--- config.mk ---
export PLATFORM = ihp-sg13g2
export DESIGN_NAME = elevator_ctrl
export DESIGN_NICKNAME = d
export VERILOG_FILES = /design/src/rtl/elevator_ctrl.sv
export SDC_FILE = /design/constraint.sdc
export NUM_CORES = 1
export LEC_CHECK = 0
export ABC_AREA = 1
export BUFFER_PORTS_ARGS = -buffer_cell sg13g2_buf_2
export CORE_AREA = 22 22 85 88
export DETAILED_ROUTE_END_ITERATION = 8
export DIE_AREA = 0 0 107 110
export GPL_ROUTABILITY_DRIVEN = 0
export PLACE_DENSITY = 0.7
export SYNTH_ARGS = -nofsm -noshare
export SYNTH_HDL_FRONTEND = slang
export SYNTH_SLANG_ARGS = --single-unit
--- constraint.sdc ---
create_clock -name clk -period 1.15 [get_ports clk]
set_input_delay 0.0575 -clock clk [delete_from_list [all_inputs] [get_ports clk]]
set_output_delay 0.0575 -clock clk [all_outputs]
set_load 0.02 [all_outputs]
--- src/rtl/elevator_ctrl.sv ---
// elevator_ctrl
//   Request scheduler and motion sequencer for a small elevator car.
//   Active-low car and hall buttons are latched into a pending-request
//   register. Direction is chosen with direction-hold (SCAN) logic: the car
//   keeps going while requests remain ahead of it, then reverses. A single
//   down-counter times both floor-to-floor travel and door dwell.
//
// Ports
//   clk         in   1         system clock, rising edge
//   rst_n       in   1         synchronous active-low reset
//   car_btn_n   in   N_FLOORS  car-panel buttons, active low, bit i = floor i
//   hall_btn_n  in   N_FLOORS  hall call buttons, active low, bit i = floor i
//   floor_idx   out  FW        current floor index
//   floor_code  out  3         floor_idx + 1 (floor 0 -> 3'b001)
//   motor_up    out  1         car moving up
//   motor_dn    out  1         car moving down
//   door_open   out  1         door open
//   req_lamp    out  N_FLOORS  pending request per floor
//   busy        out  1         controller not idle
module elevator_ctrl #(
  parameter int N_FLOORS   = 4,
  parameter int MOVE_TICKS = 50,
  parameter int DOOR_TICKS = 100,
  localparam int FW = (N_FLOORS > 1) ? $clog2(N_FLOORS) : 1
) (
  input  logic                clk,
  input  logic                rst_n,
  input  logic [N_FLOORS-1:0] car_btn_n,
  input  logic [N_FLOORS-1:0] hall_btn_n,
  output logic [FW-1:0]       floor_idx,
  output logic [2:0]          floor_code,
  output logic                motor_up,
  output logic                motor_dn,
  output logic                door_open,
  output logic [N_FLOORS-1:0] req_lamp,
  output logic                busy
);

  localparam int MAX_T = (MOVE_TICKS > DOOR_TICKS) ? MOVE_TICKS : DOOR_TICKS;
  localparam int TW    = $clog2(MAX_T + 1);

  localparam logic [TW-1:0] MOVE_T = TW'(MOVE_TICKS);
  localparam logic [TW-1:0] DOOR_T = TW'(DOOR_TICKS);

  typedef enum logic [1:0] {ST_IDLE, ST_MOVE, ST_ARRIVE, ST_DOOR} state_e;
  typedef enum logic {DIR_UP, DIR_DN} dir_e;

  state_e              state_q, state_d;
  dir_e                dir_q,   dir_d;
  logic [FW-1:0]       cur_q,   cur_d;
  logic [TW-1:0]       timer_q, timer_d;
  logic [N_FLOORS-1:0] req_q,   req_d;

  logic [N_FLOORS-1:0] btn;
  logic                above, below, here, ahead, behind;

  assign btn = ~car_btn_n | ~hall_btn_n;

  // Requests strictly above / below the car. At the end floors one side is
  // empty by construction, so no decision can drive the car off the shaft.
  always_comb begin
    above = 1'b0;
    below = 1'b0;
    for (int i = 0; i < N_FLOORS; i++) begin
      if (FW'(i) > cur_q) above = above | req_q[i];
      if (FW'(i) < cur_q) below = below | req_q[i];
    end
  end

  assign here   = req_q[cur_q];
  assign ahead  = (dir_q == DIR_UP) ? above : below;
  assign behind = (dir_q == DIR_UP) ? below : above;

  // State register.
  always_ff @(posedge clk) begin
    // NOTE: sequential state uses non-blocking assignments so every flop
    // samples pre-edge values regardless of process ordering.
    if (!rst_n) begin
      state_q <= ST_IDLE;
      dir_q   <= DIR_UP;
      cur_q   <= '0;
      timer_q <= '0;
      req_q   <= '0;
    end else begin
      state_q <= state_d;
      dir_q   <= dir_d;
      cur_q   <= cur_d;
      timer_q <= timer_d;
      req_q   <= req_d;
    end
  end

  // Next-state logic.
  always_comb begin
    // NOTE: defaults first, so no branch leaves a signal unassigned and no
    // latch is inferred.
    state_d = state_q;
    dir_d   = dir_q;
    cur_d   = cur_q;
    timer_d = timer_q;
    req_d   = req_q | btn;

    unique case (state_q)
      // IDLE and ARRIVE take the same decision; they differ only in how they
      // were entered. Keeping direction while work lies ahead, otherwise
      // reversing toward work behind, is the SCAN direction-hold rule.
      ST_IDLE, ST_ARRIVE: begin
        timer_d = '0;
        state_d = ST_IDLE;
        if (here) begin
          state_d = ST_DOOR;
          timer_d = DOOR_T;
        end else if (ahead) begin
          state_d = ST_MOVE;
          timer_d = MOVE_T;
        end else if (behind) begin
          state_d = ST_MOVE;
          timer_d = MOVE_T;
          dir_d   = (dir_q == DIR_UP) ? DIR_DN : DIR_UP;
        end
      end

      ST_MOVE: begin
        if (timer_q == TW'(1)) begin
          state_d = ST_ARRIVE;
          timer_d = '0;
          cur_d   = (dir_q == DIR_UP) ? cur_q + FW'(1) : cur_q - FW'(1);
        end else begin
          timer_d = timer_q - TW'(1);
        end
      end

      ST_DOOR: begin
        // A press at the open floor extends the dwell instead of queueing.
        req_d[cur_q] = 1'b0;
        if (btn[cur_q]) begin
          timer_d = DOOR_T;
        end else if (timer_q == TW'(1)) begin
          state_d = ST_IDLE;
          timer_d = '0;
        end else begin
          timer_d = timer_q - TW'(1);
        end
      end
    endcase
  end

  // Output decode; all outputs are functions of registered state only.
  always_comb begin
    floor_idx  = cur_q;
    floor_code = 3'(cur_q) + 3'd1;
    motor_up   = (state_q == ST_MOVE) && (dir_q == DIR_UP);
    motor_dn   = (state_q == ST_MOVE) && (dir_q == DIR_DN);
    door_open  = (state_q == ST_DOOR);
    req_lamp   = req_q;
    busy       = (state_q != ST_IDLE);
  end

endmodule

=== Word level (Yosys, flattened, before mapping) ===
Cells that the tools add are included.

* $add $sub $neg: 4
* $lt $le $gt $ge: 8
* Eq/ne operators: 7
* Mux-type cells: 30
* Bitwise logic cells: 13
* Reductions and logical operators: 9

{| class="wikitable"
|+ Operator list
! cell !! number
|-
| 7-bit 2-to-1 mux || 3
|-
| 7-bit case mux with 3 select lines || 1
|-
| 1-bit 2-to-1 mux || 14
|-
| 6-bit 2-to-1 mux || 2
|-
| 4-bit inverter || 3
|-
| 2-bit 2-to-1 mux || 5
|-
| 4-bit OR || 2
|-
| 7-bit by 1-bit equality test with 1-bit output, second input constant || 1
|-
| 7-bit by 1-bit subtractor with 7-bit output, second input constant || 1
|-
| 2-bit case mux with 3 select lines || 1
|-
| 4-bit bitwise AND || 1
|-
| 1-bit binary-select mux with 2-bit select || 2
|-
| 2-bit equality test, second input constant || 2
|-
| 2-bit greater-than comparator, first input constant || 2
|-
| 1-bit by 2-bit less-than comparator with 1-bit output, first input constant || 2
|-
| 4-bit 2-to-1 mux || 1
|-
| 2-bit != test, second input constant || 2
|-
| 1-bit OR || 4
|-
| 4-bit AND reduction || 1
|-
| 2-bit by 1-bit adder with 3-bit output, second input constant || 1
|-
| 1-bit logical AND || 3
|-
| 2-bit by 3-bit less-than comparator with 1-bit output, second input constant || 1
|-
| 1-bit inverter || 3
|-
| 3-bit AND reduction || 1
|-
| other kinds (12) || 12
|}

* Bits in registers: 16
* Bits of input ports: 10
* Output and inout port bits: 13
* Word-level logic and storage cells: 76

=== Logic depth before layout (Yosys ltp) ===
* Word-level depth: 11
* Gate-level depth with buffers: 10
* Mapped depth without buffers: 10

=== Worst setup path before layout ===
OpenSTA, ideal clock, no wires.

* Kind: flip-flop to flip-flop
* Start: reg cur_q[1] (netlist: floor_idx[1])
* End: reg timer_q[2]
* Library setup time: 0.128 ns
* Arrival time: 0.888 ns
* Required time: 1.022 ns
* Setup slack: 0.134 ns
* Stages on the path, launching flop included: 9
* Buffers on the path: 0
* Clock period less this slack: 1.016 ns
* Cell sequence: dfrbpq_1 nand2_2 inv_4 nand2_1 nand2_2 nor2_2 o21ai_1 nand2_2 o21ai_1

* Cells in the longest elaborated chain, start to end: 10
* Elaborated cells on any way between the ends: 25
* Classes of those cells: 6 x order compare; 15 x mux; 4 x bitwise

{| class="wikitable"
|+ RTL lines
! what !! RTL line !! source
|-
| start: declaration || 50 || <nowiki>logic [FW-1:0] cur_q, cur_d;</nowiki>
|-
| start signal: assignment || 87 || <nowiki>cur_q <= cur_d;</nowiki>
|-
| 1-bit by 2-bit greater-than comparator with 1-bit output or 1-bit by 2-bit less-than comparator with 1-bit output (tied branches) || 65, 66 ||
|-
| 1-bit 2-to-1 mux, on equally long branches || 65, 66 ||
|-
| 1-bit OR, on equally long branches || 65, 66 ||
|-
| 1-bit 2-to-1 mux, on equally long branches || 65, 66 ||
|-
| 1-bit OR, on equally long branches || 65, 66 ||
|-
| 1-bit 2-to-1 mux, on equally long branches || 65, 66 ||
|-
| 1-bit 2-to-1 mux || 71 || <nowiki>assign ahead = (dir_q == DIR_UP) ? above : below;</nowiki>
|-
| 6-bit 2-to-1 mux || 113 || <nowiki>end else if (ahead) begin</nowiki>
|-
| 7-bit 2-to-1 mux || 110 || <nowiki>if (here) begin</nowiki>
|-
| 7-bit case mux with 3 select lines * || 103 || <nowiki>unique case (state_q)</nowiki>
|-
| end signal: assignment || 88 || <nowiki>timer_q <= timer_d;</nowiki>
|-
| end: declaration || 51 || <nowiki>logic [TW-1:0] timer_q, timer_d;</nowiki>
|}

Mark *: on every way between the ends. The rest lies on a longest branch, timed or not. The select of a mux whose other input is x is not followed.
A chain may end at the register's enable or synchronous reset.

=== Worst setup path in the final report ===
* Start: reg cur_q[0] (netlist: floor_idx[0])
* End: reg timer_q[5]

* Cells in the longest elaborated chain, start to end: 11
* Elaborated cells on any way between the ends: 27
* Classes of those cells: 6 x order compare; 17 x mux; 4 x bitwise

{| class="wikitable"
|+ RTL lines
! what !! RTL line !! source
|-
| 1-bit by 2-bit less-than comparator with 1-bit output or 1-bit by 2-bit greater-than comparator with 1-bit output (tied branches) || 66, 65 ||
|-
| 1-bit 2-to-1 mux, on equally long branches || 66, 65 ||
|-
| 1-bit OR, on equally long branches || 66, 65 ||
|-
| 1-bit 2-to-1 mux, on equally long branches || 66, 65 ||
|-
| 1-bit OR, on equally long branches || 66, 65 ||
|-
| 1-bit 2-to-1 mux, on equally long branches || 66, 65 ||
|-
| 1-bit 2-to-1 mux || 72 || <nowiki>assign behind = (dir_q == DIR_UP) ? below : above;</nowiki>
|-
| 6-bit 2-to-1 mux || 116 || <nowiki>end else if (behind) begin</nowiki>
|-
| 6-bit 2-to-1 mux || 113 ||
|-
| 7-bit 2-to-1 mux || 110 ||
|-
| 7-bit case mux with 3 select lines * || 103 ||
|}

Marked as above.

==> results.md <==
* Worst endpoint required time at between 1 and 1.5 ns
* Die Area at 0.0118 mm²
* Cts hold-fix bufs at 0
* Syn Inst Count at 136
* Cell area power density at just under 600 mW/mm²
* Dpl hpwl at 2910 µm
* Crit path arrival time at roughly 1.1 ns
* Top cell type's share of synthesized area at around 43%
* Most numerous cell in the Yosys netlist: nand2_1
* Critical Path Start Type: flip-flop
* Layout Nets at between 150 and 200
* Vias in the first global route at 929
* All-Layer GR Usage at 4.65%
* Ys flop type: dfrbpq_1
* Routed WL per cell at 19.7 µm
* Initial antenna violation count at 0
* Slew Viols, Final at 0
* Type of the worst min-delay path: in -> reg
* Synth top area cells: dfrbpq_1 43%, nand2_1 9.6%, o21ai_1 7.5%
* Area of the multi-input gates at roughly 900 µm²
* Clock slew at reported path FFs at 0.05 ns
* Share of layout cells above drive strength 1 at 26.7%
* Via count at around 940
* DR WL Metal4 at 144 µm
* Cell taking the most area after synthesis: dfrbpq_1
* Routed Wire Length at 3540 µm
* Crit-path max FO at 5
* Synth top cells by count: 24 x nand2_1, 16 x dfrbpq_1, 15 x o21ai_1, 14 x inv_1, 13 x nor2_1
* Max_cap viols at 0
* Max Buffers Root-to-Sink at 2
* CTS H-tree lvls at 2
* Largest net degree at the start of global routing at 9
* Number of port buffers at 22
* Mapped Avg Cell Area at around 13 µm²
* Via density at about 5.2
* Seq cells post-synth at 16
* FP Rows at 17
* DR iter-0 viols at 58
* Peak supply drop at 3580 µV
* Filler cell count at 243
* Post-layout power at 1270 µW
* First-pass GRT wire length at 5720 µm
* CTS Buf Count at 5
* Tcrit/Tclk final at 92.3%
* # clock sinks at 16
* Synth warn at 1
* Starting Density at 44.8%
* Die Wd at 107 µm
* Lkg Pwr at between 0.1 and 0.15 µW
* Worst-Margin Slew at 0.219 ns
* Critical path class: reg -> reg
* CP Capture Type: flip-flop
* Antenna cell count at 0
* Core area at 0.00404 mm²
* Max-fanout violation count at 0
* Minimum clock period at about 1.1 ns
* Drt first pass iters at 4
* Wl on Metal2 at 2060 µm
* Die Ht at 110 µm
* Clock Tree Root: buf_2
* Global route total overflow at 0
* Register area share after synthesis at between 40% and 50%
* Unique masters post-synth at 20
* Max Freq at 942 MHz
* RSZ-0062 raised after global routing: no
* Setup tns final at 0 ns
* Critical Path Source: floor_idx[0]
* Register area at ~800 µm²
* Min-delay src: rst_n
* DRC at 0
* Hold Vio Cnt, Final at 0
* Outcome: finished, final reports clean
* # setup viols final at 0
* Area delta synth->final at 20.8%
* Slew headroom at 91.3%
* Metal3 wire length at 1330 µm
* Final ANT Viol Nets at 0
* Later-pin clock latency in the skew report at ~0.19 ns
* IO Pins at 23
* CTS tree: built
* Clock Skew at 0.00620 ns
* Tap Cells at 0
* Syn Std Cell Area at between 0.0015 and 0.002 mm²
* RR Startpoint: floor_idx[0]
==> path summary, 6_finish.rpt <==
check	cells after the start	slack (ns)	end
worst min-delay path	3	0.09	req_lamp[1]
worst max register to register	9	0.09	timer_q[5]
worst min register to register	1	0.32	timer_q[0]
worst max-delay path	9	0.09	timer_q[5]
==> logic make-up after synthesis <==
| logic type | Yosys count | share of synthesized area, % |
|---|---|---|
| AOI/OAI and AO/OA | 23 | 11.5 |
| buffers and inverters | 18 | 6.51 |
| xor gates and xnor gates | 3 | 2.40 |
| and+or+nand+nor | 75 | 35.9 |
| other | 1 | 0.401 |
| DFF | 16 | 43.3 |
==> sequential cells by signal, summed over array words and instances, names as in the netlist <==
signal,count
timer_q,7
dir_q,1
floor_idx,2
state_q,2
req_lamp,4
==> routing by layer <==
layer	vias to the layer above	GRT usage (%)	share of wire (%)
Metal5	-	0	0
Metal4	0	0.163	4.1
Metal3	20	6.53	38
Metal2	401	12.6	58
Metal1	520	-	-
==> cell type report <==
| class | count | share of cell area [%] |
|---|---|---|
| clock buffer | 5 | 2.07 |
| inverter | 17 | 4.98 |
| multi-input combinational | 101 | 41.2 |
| sequential | 16 | 35.9 |
| tie | 16 | 5.31 |
| timing repair buffer | 25 | 10.5 |
==> through the flow <==
| step | setup slack [ns] | area [µm²] | cells | util [%] | hold WS, ns |
|---|---|---|---|---|---|
| after floorplan | 0.134 | 1920 | 151 | - | 0.170 |
| after global placement | 0.0829 | 2120 | 173 | 52.4 | 0.298 |
| after detailed placement | 0.0692 | 2120 | 173 | 52.4 | 0.292 |
| after CTS | 0.0526 | 2160 | 178 | 53.5 | 0.0781 |
| after global routing | 0.00299 | 2190 | 180 | 54.2 | 0.0868 |
| final | 0.0881 | 2190 | 180 | 54.2 | 0.0934 |
==> critical path: stages (launching register included) <==
cell,delay [ns]
dfrbpq_1,0.25
nor2_2,0.12
inv_1,0.07
nand2_1,0.05
nand2_1,0.06
inv_1,0.05
nand2b_1,0.10
nand3_1,0.07
buf_4,0.10
nand3_1,0.07
==> repair_timing <==
item | in CTS | in global routing
endpoints found under the setup margin | 0 | 6
gates resized for setup | 0 | 1
setup buffers | 0 | 2
endpoints found under the hold margin | 0 | 0
==> cells in the final DEF (no fill, tap or decap), types with 7 or more instances in the layout <==
| master | instances |
|---|---|
| a21oi_1 | 8 |
| buf_2 | 28 |
| o21ai_1 | 15 |
| nand2_1 | 24 |
| tiehi | 16 |
| nor2_1 | 13 |
| dfrbpq_1 | 15 |
| nand2_2 | 7 |
| nand3_1 | 7 |
| inv_1 | 14 |
==> where the power goes <==
group          internal (µW)  switching [µW]
Combinational           89.8             126
Clock                   86.0             122
Sequential               811            31.2
(Power assumes the default switching activity.)
